## src/rtl/echo_delay_ctrl.sv

```systemverilog
// echo_delay_ctrl
// ---------------
// Delay-line controller for the echo effect. Accepts one signed sample per
// handshake and owns the write and read pointers of the ring-buffer sample RAM
// placed directly downstream. For each sample it reads the delayed sample,
// mixes a scaled echo into the dry signal, writes back to the RAM and emits
// the mixed sample.
//
// Each sample takes four clocks: IDLE (accept) -> READ -> MIX -> WRITE.
//
// Optional feature macro: ECHO_FEEDBACK_EN
//   defined   : the RAM stores the mixed sum, so the echo regenerates and
//               decays geometrically on every pass.
//   undefined : the RAM stores the dry sample, so there is a single echo.
//
// Ports
//   clk, rst     clock, asynchronous active-high reset
//   in_valid     one-cycle strobe qualifying in_sample (dropped unless in_ready)
//   in_ready     high only while idle
//   in_sample    dry sample, signed
//   delay_len    echo delay in samples, latched at acceptance
//   decay        echo gain, unsigned Q0.8, used in MIX
//   bypass       zeroes the wet term on out_sample only, used in MIX
//   out_valid    one-cycle strobe qualifying out_sample
//   out_sample   mixed sample, held until the next out_valid
//   mem_w_en     RAM write enable (high only in WRITE)
//   mem_w_addr   RAM write address
//   mem_r_addr   RAM read address
//   mem_d_in     RAM write data
//   mem_d_out    RAM read data, combinational from mem_r_addr
module echo_delay_ctrl #(
  parameter int DATA_W = 16,
  parameter int ADDR_W = 15,
  parameter int DEPTH  = 29281
) (
  input  logic              clk,
  input  logic              rst,
  input  logic              in_valid,
  output logic              in_ready,
  input  logic [DATA_W-1:0] in_sample,
  input  logic [ADDR_W-1:0] delay_len,
  input  logic [7:0]        decay,
  input  logic              bypass,
  output logic              out_valid,
  output logic [DATA_W-1:0] out_sample,
  output logic              mem_w_en,
  output logic [ADDR_W-1:0] mem_w_addr,
  output logic [ADDR_W-1:0] mem_r_addr,
  output logic [DATA_W-1:0] mem_d_in,
  input  logic [DATA_W-1:0] mem_d_out
);

  typedef enum logic [1:0] {
    IDLE  = 2'd0,
    READ  = 2'd1,
    MIX   = 2'd2,
    WRITE = 2'd3
  } state_t;

  localparam logic [ADDR_W-1:0]        DEPTH_A  = ADDR_W'(DEPTH);
  localparam logic [ADDR_W-1:0]        DEPTH_M1 = ADDR_W'(DEPTH - 1);
  localparam logic signed [DATA_W-1:0] SMAX     = {1'b0, {(DATA_W-1){1'b1}}};
  localparam logic signed [DATA_W-1:0] SMIN     = {1'b1, {(DATA_W-1){1'b0}}};

  // Echo gain: signed sample times {0,decay}, arithmetic shift right by 8.
  // The 25-bit product shifted by 8 always fits in DATA_W+1 bits.
  function automatic logic signed [DATA_W:0] scale_wet(
    input logic signed [DATA_W-1:0] s,
    input logic [7:0]               g
  );
    logic signed [DATA_W+8:0] prod;
    prod = s * $signed({1'b0, g});
    return prod[DATA_W+8:8];
  endfunction

  // Clamp a DATA_W+1 bit sum back into the DATA_W signed range.
  function automatic logic signed [DATA_W-1:0] sat_sum(
    input logic signed [DATA_W:0] v
  );
    if (v[DATA_W] != v[DATA_W-1]) begin
      return v[DATA_W] ? SMIN : SMAX;
    end
    return v[DATA_W-1:0];
  endfunction

  state_t                   state_q, state_d;
  logic [ADDR_W-1:0]        wr_ptr_q, wr_ptr_d;
  logic [ADDR_W-1:0]        fill_q, fill_d;
  logic [ADDR_W-1:0]        mem_r_addr_q, mem_r_addr_d;
  logic [ADDR_W-1:0]        mem_w_addr_q, mem_w_addr_d;
  logic                     mem_w_en_q, mem_w_en_d;
  logic                     out_valid_q, out_valid_d;
  logic signed [DATA_W-1:0] out_sample_q, out_sample_d;
  logic signed [DATA_W-1:0] mem_d_in_q, mem_d_in_d;

  // Datapath holding registers; no reset needed, only written on the path
  // from acceptance onward.
  logic signed [DATA_W-1:0] x_q, x_d;
  logic signed [DATA_W-1:0] dly_q, dly_d;
  logic [ADDR_W-1:0]        d_q, d_d;

  logic [ADDR_W-1:0]        d_eff;
  logic signed [DATA_W:0]   wet;
  logic signed [DATA_W:0]   sum_ext;
  logic signed [DATA_W-1:0] sum_sat;

  // Effective delay: 0 means 1, anything past the buffer means DEPTH-1.
  always_comb begin
    if (delay_len == '0) begin
      d_eff = ADDR_W'(1);
    end else if (delay_len >= DEPTH_A) begin
      d_eff = DEPTH_M1;
    end else begin
      d_eff = delay_len;
    end
  end

  always_comb begin
    wet     = scale_wet(dly_q, decay);
    sum_ext = $signed({x_q[DATA_W-1], x_q}) + wet;
    sum_sat = sat_sum(sum_ext);
  end

  always_comb begin
    state_d      = state_q;
    wr_ptr_d     = wr_ptr_q;
    fill_d       = fill_q;
    mem_r_addr_d = mem_r_addr_q;
    mem_w_addr_d = mem_w_addr_q;
    mem_w_en_d   = 1'b0;
    out_valid_d  = 1'b0;
    out_sample_d = out_sample_q;
    mem_d_in_d   = mem_d_in_q;
    x_d          = x_q;
    dly_d        = dly_q;
    d_d          = d_q;

    unique case (state_q)
      // Accept: latch the sample and delay; the read address is registered
      // here so the RAM output is settled throughout READ.
      IDLE: begin
        if (in_valid) begin
          x_d   = $signed(in_sample);
          d_d   = d_eff;
          // Modular subtraction; the intermediate may exceed 2^ADDR_W but the
          // final result is below DEPTH.
          mem_r_addr_d = (wr_ptr_q >= d_eff) ? (wr_ptr_q - d_eff)
                                             : (wr_ptr_q + DEPTH_A - d_eff);
          state_d = READ;
        end
      end
      // Read: locations not yet written since reset count as silence.
      READ: begin
        dly_d   = (fill_q >= d_q) ? $signed(mem_d_out) : '0;
        state_d = MIX;
      end
      // Mix: results are registered so they appear as WRITE-state outputs.
      MIX: begin
        out_sample_d = bypass ? x_q : sum_sat;
`ifdef ECHO_FEEDBACK_EN
        mem_d_in_d   = sum_sat;
`else
        mem_d_in_d   = x_q;
`endif
        mem_w_addr_d = wr_ptr_q;
        mem_w_en_d   = 1'b1;
        out_valid_d  = 1'b1;
        state_d      = WRITE;
      end
      // Write: the RAM captures mem_d_in this cycle; advance the ring.
      WRITE: begin
        wr_ptr_d = (wr_ptr_q == DEPTH_M1) ? '0 : (wr_ptr_q + ADDR_W'(1));
        fill_d   = (fill_q == DEPTH_A) ? fill_q : (fill_q + ADDR_W'(1));
        state_d  = IDLE;
      end
      default: state_d = IDLE;
    endcase
  end

  always_ff @(posedge clk or posedge rst) begin
    if (rst) begin
      state_q      <= IDLE;
      wr_ptr_q     <= '0;
      fill_q       <= '0;
      mem_r_addr_q <= '0;
      mem_w_addr_q <= '0;
      mem_w_en_q   <= 1'b0;
      out_valid_q  <= 1'b0;
      out_sample_q <= '0;
      mem_d_in_q   <= '0;
    end else begin
      state_q      <= state_d;
      wr_ptr_q     <= wr_ptr_d;
      fill_q       <= fill_d;
      mem_r_addr_q <= mem_r_addr_d;
      mem_w_addr_q <= mem_w_addr_d;
      mem_w_en_q   <= mem_w_en_d;
      out_valid_q  <= out_valid_d;
      out_sample_q <= out_sample_d;
      mem_d_in_q   <= mem_d_in_d;
    end
  end

  always_ff @(posedge clk) begin
    x_q   <= x_d;
    dly_q <= dly_d;
    d_q   <= d_d;
  end

  assign in_ready   = (state_q == IDLE);
  assign out_valid  = out_valid_q;
  assign out_sample = out_sample_q;
  assign mem_w_en   = mem_w_en_q;
  assign mem_w_addr = mem_w_addr_q;
  assign mem_r_addr = mem_r_addr_q;
  assign mem_d_in   = mem_d_in_q;

endmodule

```

## config.mk

```make
export PLATFORM = asap7
export DESIGN_NAME = echo_delay_ctrl
export DESIGN_NICKNAME = d
export VERILOG_FILES = /design/src/rtl/echo_delay_ctrl.sv
export SDC_FILE = /design/constraint.sdc
export NUM_CORES = 1
export LEC_CHECK = 0
export BUFFER_PORTS_ARGS = -buffer_cell BUFx2_ASAP7_75t_R
export CELL_PAD_IN_SITES_DETAIL_PLACEMENT = 0
export CELL_PAD_IN_SITES_GLOBAL_PLACEMENT = 1
export CORE_MARGIN = 2
export CORE_UTILIZATION = 53
export CORNER = BC
export CTS_CLUSTER_SIZE = 30
export DETAILED_ROUTE_END_ITERATION = 8
export PLACE_DENSITY_LB_ADDON = 0.1
export SYNTH_ARGS = -nofsm -noshare
export SYNTH_HDL_FRONTEND = slang
export SYNTH_SLANG_ARGS = --single-unit
```

## constraint.sdc

```tcl
# times in ps, capacitances in fF
create_clock -name clk -period 1130 [get_ports clk]
set_input_delay 56.5 -clock clk [delete_from_list [all_inputs] [get_ports clk]]
set_output_delay 56.5 -clock clk [all_outputs]
set_load 1 [all_outputs]
```

==> results of run 1 <==
per-layer routing:
metal | vias up | global-route usage, % | part of all wire (%)
M2 | 8060 | 24.8 | 45
M3 | 738 | 15.8 | 44
M7 | - | 0 | 0
M1 | 5297 | - | -
M4 | 63 | 2.28 | 9.7
M6 | 0 | 0 | 0
M5 | 0 | 1.64 | 1.6
state kept, by name, summed over array words and instances, names as in the netlist:
signal,cells
x_q,16
out_valid,1
mem_r_addr,15
d_q,15
fill_q,15
mem_w_addr,15
dly_q,16
wr_ptr_q,15
mem_d_in,16
state_q,2
out_sample,16
cells by family after synthesis:
| group | count (synthesis) |
|---|---|
| other | 1 |
| AND/OR/NAND/NOR | 467 |
| flip-flops | 142 |
| buffers and inverters | 373 |
| adder cells (fa/ha/maj) | 152 |
| AO/OA/AOI/OAI | 356 |
| XOR/XNOR | 133 |
power by group:
part           internal, mW  leakage [nW]  switching (mW)
Combinational         0.280           119           0.241
Sequential            0.296          18.2          0.0674
Clock                 0.116          4.73          0.0822
Total                 0.691           142           0.390
cell type report:
type                            count  share of cell area, %
Multi-Input combinational cell   1108                   60.1
Sequential cell                   142                   22.9
Inverter                          300                   6.07
Timing Repair Buffer              140                   4.71
Clock buffer                       25                   2.14
Tie cell                           95                   1.91
Tap cell                          142                   1.91
Clock inverter                      7                  0.262
synth_stat cells (7+ instances only):
cell type	instances
BUFx2	70
OR3x1	59
OAI21x1	29
AND3x1	25
AO21x1	103
NAND2x1	88
MAJx2	51
OAI22x1	15
AOI21x1	14
FAx1	101
XNOR2x2	90
AND4x1	12
DFFHQNx1	47
NOR2x1	52
INVx1	299
XOR2x2	43
OA211x2	76
AO22x1	20
OR2x2	66
DFFASRHQNx1	95
AND2x2	140
AO221x1	7
OR4x1	10
OA21x2	69
how the worst max path moves through the flow:
stage / start / end / slack, ps
6_report: dly_q[2] / out_sample[1] / 403
5_1_grt: dly_q[2] / out_sample[1] / 381
4_1_cts: dly_q[2] / out_sample[1] / 408
3_5_place_dp: decay[6] / out_sample[1] / 375
3_3_place_gp: decay[6] / out_sample[1] / 380
2_1_floorplan: decay[0] / out_sample[0] / 428
critical path, stage by stage, from the launching register on:
cell	delay, ps
DFFHQNx1	54
INVx1	35
AND2x2	28
FAx1	46
XOR2x2	34
FAx1	31
INVx1	15
FAx1	58
XNOR2x2	33
AND4x1	14
OA31x2	21
AO211x2	28
AND2x2	21
OR4x1	28
INVx1	14
FAx1	23
MAJx2	29
OA211x2	22
OA211x2	25
OA21x2	23
OA21x2	18
OA21x2	19
OA211x2	40
OA211x2	31
OAI22x1	11
timing repair:
| item | CTS | global route |
|---|---|---|
| setup buffers | 0 | 0 |
| hold buffers | 7 | 8 |
| gates resized for setup | 0 | 0 |
| endpoints found under the hold margin | 7 | 8 |
==> reports/metrics.csv, run 1 <==
stage,metric,value,unit
critical_path,Worst Path Max Fanout,15,
routing,vias per cell,7.23,
sta,final hold vios,0,
place,area of placed instances,211,um^2
run,Max-cap violations,0,
grt,number of global-route vias before repair,12620,
floorplanning,FP Rows,71,
critical_path,Worst Setup End Kind,register,
clock_network,CTS buffer count,17,
critical_path,FF-to-FF path depth,24,
floorplanning,die area,546,um^2
sta,unrepaired setup endpoints after global routing,false,
place,buffers added on ports,123,
grt,GR Overflow Total,0,
logic_synthesis,area share of the largest cell type after synthesis,18.1,%
floorplanning,IO Count,124,
sta,Worst Tran Pin Value,246,ps
logic_synthesis,Syn. warnings,1,
sta,Slew HR,23.1,%
power,P per Cell Area,4980,nW/um^2
logic_synthesis,Synth area leader,DFFASRHQNx1,
routing,Remaining DRCs,0,
clock_network,Root Buffer,BUFx4,
critical_path,r2r startpoint,dly_q[2],
routing,Pre-antenna DRT Iters,4,
sta,fin crit period,727,ps
logic_synthesis,ys async rst share,66.9,%
final_layout,"commonest non-fill, non-tap cell in the layout",INVx1,
critical_path,RR Endpoint,out_sample[1],
grt,pin count of the biggest net entering global routing,64,
final_layout,Fillers,2123,
routing,final WL,4120,um
logic_synthesis,Synth Cell Area,199,um^2
logic_synthesis,Post-Syn Instances,1624,
power,Peak supply drop,1.53,mV
sta,setup ws final,403,ps
place,DPL Wire Length,3330,um
critical_path,WP data required,1176,ps
critical_path,critical setup path kind,register to register,
place,Setup Slack @ Placement,375,ps
floorplanning,CORE AREA,370,um^2
logic_synthesis,sequential area share after synthesis,25.0,%
clock_network,clk slew on worst S/H paths,14,ps
sta,final slew viol count,0,
hold_path,worst hold path type,input port to register,
clock_network,Max Buffers Root-to-Sink,2,
floorplanning,Starting Density,53.8,%
hold_path,Min-Delay Endpoint,dly_q[2],
sta,fmax,1380,MHz
place,Post-Place Cells,1912,
final_layout,P&R area growth vs syn,9.17,%
final_layout,Storage cell area,49.7,um^2
logic_synthesis,Most used DFF post-synth,DFFASRHQNx1,
sta,hold slack,2.59,ps
sta,setup TNS,0,ps
final_layout,footprint of the multi-input gates,131,um^2
routing,wire length on M3,1800,um
routing,M4 routed WL,401,um
grt,first-pass GRT wire length,6630,um
final_layout,layout cell share with drive strength beyond 1,39.8,%
logic_synthesis,largest cells by area after synthesis,"DFFASRHQNx1 18%, FAx1 10%, XNOR2x2 7.3%",
floorplanning,chip height,23.4,um
critical_path,CP arrival,772,ps
critical_path,CP startpoint kind,register,
final_layout,final cell utilization of the core,58.8,%
sta,Final Cycle Share,64.3,%
final_layout,nets@finish,1964,
routing,DRT iter0 DRCs,361,
final_layout,final instance area,217,um^2
logic_synthesis,complex-gate fraction of the synthesized area,20.1,%
logic_synthesis,adder-cell share of the synthesized area,13.7,%
logic_synthesis,XOR/XNOR share of the synthesized area,10.7,%
final_layout,"commonest non-fill, non-tap cells in the layout","297 x INVx1, 140 x AND2x2, 140 x BUFx2, 103 x AO21x1, 101 x FAx1",
hold_path,worst hold stages,2,
power,leakage,142,nW
clock_network,Clock Latency Late Sink,66,ps
logic_synthesis,largest family of logic cells by synthesized area,simple AND/OR/NAND/NOR gates,
floorplanning,die width,23.4,um
logic_synthesis,simple-gate portion of the synthesized area,21.1,%
clock_network,H-tree level count,4,
grt,GRT Resource Usage Total,9.06,%
sta,final setup fails,0,
critical_path,R2R Setup Slk,403,ps
logic_synthesis,number of synthesized register bits,142,
hold_path,hold_sp,mem_d_out[2],
logic_synthesis,syn avg cell area,0.123,um^2
power,Total Power,1.08,mW
final_layout,Non-Filler Instances,1959,
final_layout,# diodes,0,
clock_network,CTS tree,built,
outcome,status,"complete, no violations",
routing,Vias,14158,
clock_network,CTS sink cnt,142,
place,routability cong.,0.591,
sta,skew final,5.46,ps
routing,Antenna Violating Nets Remaining,0,
routing,WL M2,1860,um
logic_synthesis,Unique masters post-synth,39,
routing,DR WL/cell,2.10,um
No activity file was read; power rests on OpenSTA's default activity.
==> run 2: changes to the inputs <==
CORE_UTILIZATION = 44   (was 53)
clock period = 630 ps   (was 1130 ps; I/O delays follow)
==> run 2 against run 1 <==
Sequential share of layout area shrank 2.1 points. Critical path depth grew 2. Largest cell class unchanged. Critical endpoint is now out_sample[9]. Largest power group unchanged. Global-route usage shrank 0.46 points. The run now ends with setup timing unresolved.
==> reports/metrics.csv, run 2 (synthesis gave the netlist of run 1 again) <==
stage,metric,value,unit
power,Reg power frac,32.4,%
sta,final hold vios,0,
sta,fin crit period,641,ps
clock_network,CTS tree,built,
clock_network,Max Buffers Root-to-Sink,2,
place,Post-Place Cells,2073,
power,leakage,167,nW
place,area of placed instances,225,um^2
critical_path,r2r startpoint,dly_q[7],
outcome,failing checks,setup timing,
final_layout,Fillers,2522,
power,combinational share of power,49.7,%
sta,Worst Tran Pin Value,239,ps
critical_path,Worst Path Max Fanout,8,
critical_path,Crit path max-delay family,compound AO/OA/AOI/OAI gates,
final_layout,nets@finish,2214,
grt,first-pass GRT wire length,7180,um
power,P per Cell Area,8380,nW/um^2
power,clock network fraction of total power,18.0,%
grt,GR Overflow Total,0,
run,Max-cap violations,0,
final_layout,Storage cell area,49.7,um^2
sta,fmax,1560,MHz
routing,DRT iter0 DRCs,289,
floorplanning,FP Rows,78,
critical_path,Worst path slowest cell,FAx1,
clock_network,Root Buffer,BUFx4,
critical_path,FF-to-FF path depth,26,
floorplanning,chip height,25.3,um
critical_path,number of buffers and inverters on the critical path,5,
hold_path,worst hold path type,input port to async pin,
grt,GRT Resource Usage Total,8.60,%
final_layout,P&R area growth vs syn,20.3,%
floorplanning,CORE AREA,446,um^2
critical_path,CP startpoint kind,register,
routing,DR WL/cell,2.03,um
place,buffers added on ports,123,
routing,Antenna Violating Nets Remaining,0,
grt,pin count of the biggest net entering global routing,52,
sta,Slew HR,25.4,%
sta,Final Cycle Share,102,%
place,Setup Slack @ Placement,-19.8,ps
final_layout,footprint of the multi-input gates,131,um^2
clock_network,clk slew on worst S/H paths,13,ps
power,internal power,1.29,mW
critical_path,CP arrival,689,ps
power,sw frac,35.8,%
floorplanning,Starting Density,44.6,%
outcome,status,"finished, violations left",
sta,final slew viol count,0,
power,Peak supply drop,5.07,mV
sta,final setup fails,15,
final_layout,# diodes,0,
final_layout,"commonest non-fill, non-tap cells in the layout","293 x INVx1, 229 x BUFx2, 153 x BUFx3, 136 x AND2x2, 101 x FAx1",
final_layout,layout cell share with drive strength beyond 1,47.5,%
critical_path,CP max stage delay,43,ps
place,DPL Wire Length,3630,um
routing,Vias,15212,
clock_network,CTS sink cnt,142,
final_layout,final instance area,239,um^2
final_layout,Non-Filler Instances,2223,
critical_path,CP Launch Point,dly_q[7],
critical_path,critical setup path kind,register to register,
clock_network,H-tree level count,4,
critical_path,total stage count of the critical path,26,
critical_path,WP data required,678,ps
floorplanning,die area,638,um^2
sta,setup ws final,-10.8,ps
routing,final WL,4520,um
floorplanning,die width,25.3,um
clock_network,CTS buffer count,17,
routing,Remaining DRCs,0,
final_layout,"commonest non-fill, non-tap cell in the layout",INVx1,
power,Psw,0.717,mW
critical_path,Worst Setup End Kind,register,
floorplanning,IO Count,124,
sta,unrepaired setup endpoints after global routing,true,
sta,skew final,4.10,ps
routing,Pre-antenna DRT Iters,4,
place,routability cong.,0.579,
critical_path,most used cell along the critical path,FAx1,
grt,number of global-route vias before repair,13710,
clock_network,Clock Latency Late Sink,67,ps
routing,vias per cell,6.84,
-- run 2: changes by cell type in the layout (fill, tap and decap cells not counted), sizes merged --
cell | before | now
BUF | 165 | 412
AO211 | 6 | 7
INV | 307 | 308
OA211 | 76 | 77
-- run 2: path summary, 6_finish.rpt --
kind / endpoint / slack, ps
min in group clk: d_q[2] / 8
worst max register to register: out_sample[9] / -11
max in group asynchronous: wr_ptr_q[7] / 469
worst min-delay path: out_valid / 5
worst min register to register: out_sample[3] / 39
worst max-delay path: out_sample[9] / -11
-- run 2: what timing repair did --
item | CTS | global route
gates resized for setup | 9 | 1
cloned | 2 | 0
hold buffers | 103 | 1
endpoints found under the hold margin | 65 | 1
setup buffers | 6 | 6
pin swaps | 21 | 6
endpoints found under the setup margin | 15 | 16
-- run 2: routing by layer --
| layer | routed length (um) | GRT usage [%] | part of all wire (%) |
|---|---|---|---|
| M7 | 0 | 0 | 0 |
| M6 | 0 | 0 | 0 |
| M5 | 101 | 2.13 | 2.2 |
| M4 | 414 | 2.63 | 9.2 |
| M3 | 1950 | 15.1 | 43 |
| M2 | 2050 | 22.5 | 45 |
-- run 2: area by class of cell --
type                       instances  share of cell area, %
clock buffer                      24                   1.94
clock inverter                     8                  0.274
inverter                         300                   5.55
multi-input combinational       1110                   54.8
sequential                       142                   20.8
tap                              156                   1.90
tie                               95                   1.74
timing repair buffer             388                   13.0
-- run 2: metrics by stage --
step           power, mW  hold WS [ps]  setup TNS (ps)  utilization [%]
4_1_cts             2.02         0.828            -122             53.5
5_1_grt             2.09          2.36            -498             53.7
3_5_place_dp        1.63          39.0            -249             50.4
2_1_floorplan       1.42          34.1            -337                -
3_3_place_gp        1.63          38.9            -236             50.4
6_report            2.01          4.71            -144             53.7
-- run 2: worst min-delay path: stages --
cell and delay [ps]:
BUFx2 10, BUFx2 13, INVx2 46
-- run 2: power groups by stage --
stage	Combinational, mW	Clock, mW	Sequential, mW
finish	0.996	0.360	0.649
global route	1.05	0.380	0.658
CTS	1.01	0.367	0.649
detailed placement	0.972	0	0.658
global placement	0.968	0	0.657
floorplan	0.808	0	0.612
==> run 3: changes to the inputs <==
PLACE_DENSITY_LB_ADDON = 0.2   (was 0.1)
RECOVER_POWER = 100   (was default)
==> run 3 against run 2 <==
The flow still finishes with violations (setup timing). Total power is 0.91% lower. First-iteration DRC count is 24% higher. Worst hold slack better by 1.7 ps. Core utilization is 0.40 points lower. Clock skew is 1.1 ps higher. Cell area is 0.75% lower. Final cell count is 0.63% lower. Critical endpoint is now out_sample[13]. Largest cell class unchanged.
==> reports/metrics.csv, run 3 (synthesis gave the netlist of run 1 again) <==
stage,metric,value,unit
final_layout,final cell utilization of the core,53.3,%
sta,Worst Tran Pin Value,279,ps
clock_network,H-tree level count,4,
sta,fmax,1520,MHz
routing,Antenna Violating Nets Remaining,0,
final_layout,Fillers,2528,
sta,final setup fails,16,
final_layout,"commonest non-fill, non-tap cells in the layout","293 x INVx1, 233 x BUFx2, 140 x BUFx3, 137 x AND2x2",
clock_network,clk slew on worst S/H paths,14,ps
final_layout,Non-Filler Instances,2209,
place,area of placed instances,224,um^2
floorplanning,die area,638,um^2
clock_network,CTS tree,built,
grt,GR Overflow Total,0,
routing,Remaining DRCs,0,
routing,DRT iter0 DRCs,358,
power,P per Cell Area,8370,nW/um^2
place,buffers added on ports,123,
sta,skew final,5.22,ps
routing,DR WL/cell,2.04,um
hold_path,worst hold path type,input port to register,
routing,Pre-antenna DRT Iters,4,
critical_path,r2r startpoint,dly_q[6],
hold_path,hold_sp,delay_len[14],
final_layout,Storage cell area,49.7,um^2
place,routability cong.,0.572,
power,Peak supply drop,4.79,mV
clock_network,CTS sink cnt,142,
outcome,failing checks,setup timing,
critical_path,Worst Path Max Fanout,8,
place,Post-Place Cells,2064,
critical_path,CP arrival,704,ps
final_layout,"commonest non-fill, non-tap cell in the layout",INVx1,
final_layout,P&R area growth vs syn,19.4,%
routing,final WL,4510,um
sta,final hold vios,0,
sta,final slew viol count,0,
critical_path,Worst Setup End Kind,register,
critical_path,CP startpoint kind,register,
outcome,status,"finished, violations left",
clock_network,Root Buffer,BUFx4,
floorplanning,Starting Density,44.6,%
floorplanning,CORE AREA,446,um^2
grt,pin count of the biggest net entering global routing,66,
final_layout,# diodes,0,
critical_path,critical setup path kind,register to register,
final_layout,final instance area,237,um^2
routing,vias per cell,6.82,
final_layout,footprint of the multi-input gates,131,um^2
sta,Final Cycle Share,104,%
power,leakage,164,nW
sta,fin crit period,656,ps
floorplanning,die width,25.3,um
sta,setup ws final,-26.4,ps
clock_network,Max Buffers Root-to-Sink,2,
floorplanning,FP Rows,78,
floorplanning,IO Count,124,
clock_network,CTS buffer count,17,
sta,hold slack,6.45,ps
grt,first-pass GRT wire length,7200,um
final_layout,nets@finish,2200,
place,Setup Slack @ Placement,-24.6,ps
critical_path,WP data required,678,ps
routing,Vias,15076,
grt,number of global-route vias before repair,13887,
sta,Slew HR,13.0,%
place,DPL Wire Length,3610,um
grt,GRT Resource Usage Total,8.56,%
final_layout,layout cell share with drive strength beyond 1,47.1,%
clock_network,Clock Latency Late Sink,67,ps
sta,unrepaired setup endpoints after global routing,true,
critical_path,CP Launch Point,dly_q[6],
critical_path,R2R Setup Slk,-26,ps
floorplanning,chip height,25.3,um
run,Max-cap violations,0,
run 3: changes by cell type in the layout (fill, tap and decap cells not counted), sizes merged:
cell / change
BUF: -14
run 3: area by class of cell:
class                   instances  area share [%]
clock buffers                  24            1.81
clock inverters                 8           0.301
inverters                     300            5.58
multi-input cells            1110            55.2
flip-flops and latches        142            20.9
well taps                     156            1.92
tie cells                      95            1.75
repair buffers                374            12.5
run 3: metal layers:
metal | up-vias | global-route usage, % | wire length, um
M5 | 0 | 1.56 | 69
M7 | - | 0 | 0
M4 | 64 | 2.28 | 367
M2 | 8543 | 22.9 | 2100
M6 | 0 | 0 | 0
M3 | 691 | 15.3 | 1970
M1 | 5778 | - | -
run 3: final timing paths:
kind | to | cells past startpoint
min in group asynchronous | mem_d_in[13] | 4
hold reg to reg | out_sample[0] | 1
setup / recovery | out_sample[13] | 27
setup reg to reg | out_sample[13] | 27
max in group asynchronous | wr_ptr_q[12] | 5
hold / removal | d_q[14] | 3
run 3: critical path, cell delays in order (launching register included):
cell and delay, ps:
DFFHQNx1 42, INVx2 10, BUFx6f 16, AND2x2 16
FAx1 15, INVx1 12, FAx1 40, INVx1 16
FAx1 31, INVx1 14, FAx1 46, XNOR2x2 34
AND4x1 13, OA31x2 20, AO211x2 22, AND2x2 17
OR4x1 30, INVx1 13, FAx1 20, MAJx2 25
OA211x2 22, OA211x2 24, OA21x2 19, OA21x2 17
OA21x2 23, OA211x2 38, OA211x2 27, OAI22x1 11
run 3: power by group:
group          internal, mW  total [mW]  switching, mW
combinational         0.540       0.993          0.453
clock                 0.195       0.344          0.149
sequential            0.531       0.649          0.119
total                  1.27        1.99          0.721
run 3: metrics by stage:
stage	setup TNS, ps	power, mW
2_1_floorplan	-337	1.42
3_3_place_gp	-253	1.62
3_5_place_dp	-316	1.63
4_1_cts	-237	2.00
5_1_grt	-665	2.07
6_report	-372	1.99
run 3: repair_timing:
action | in CTS | in global routing
setup endpoints to repair | 16 | 16
pin swaps | 6 | 5
hold buffers | 99 | 5
hold endpoints to repair | 79 | 5
resized for setup | 6 | 2
setup buffers | 4 | 3
cloned | 2 | 0
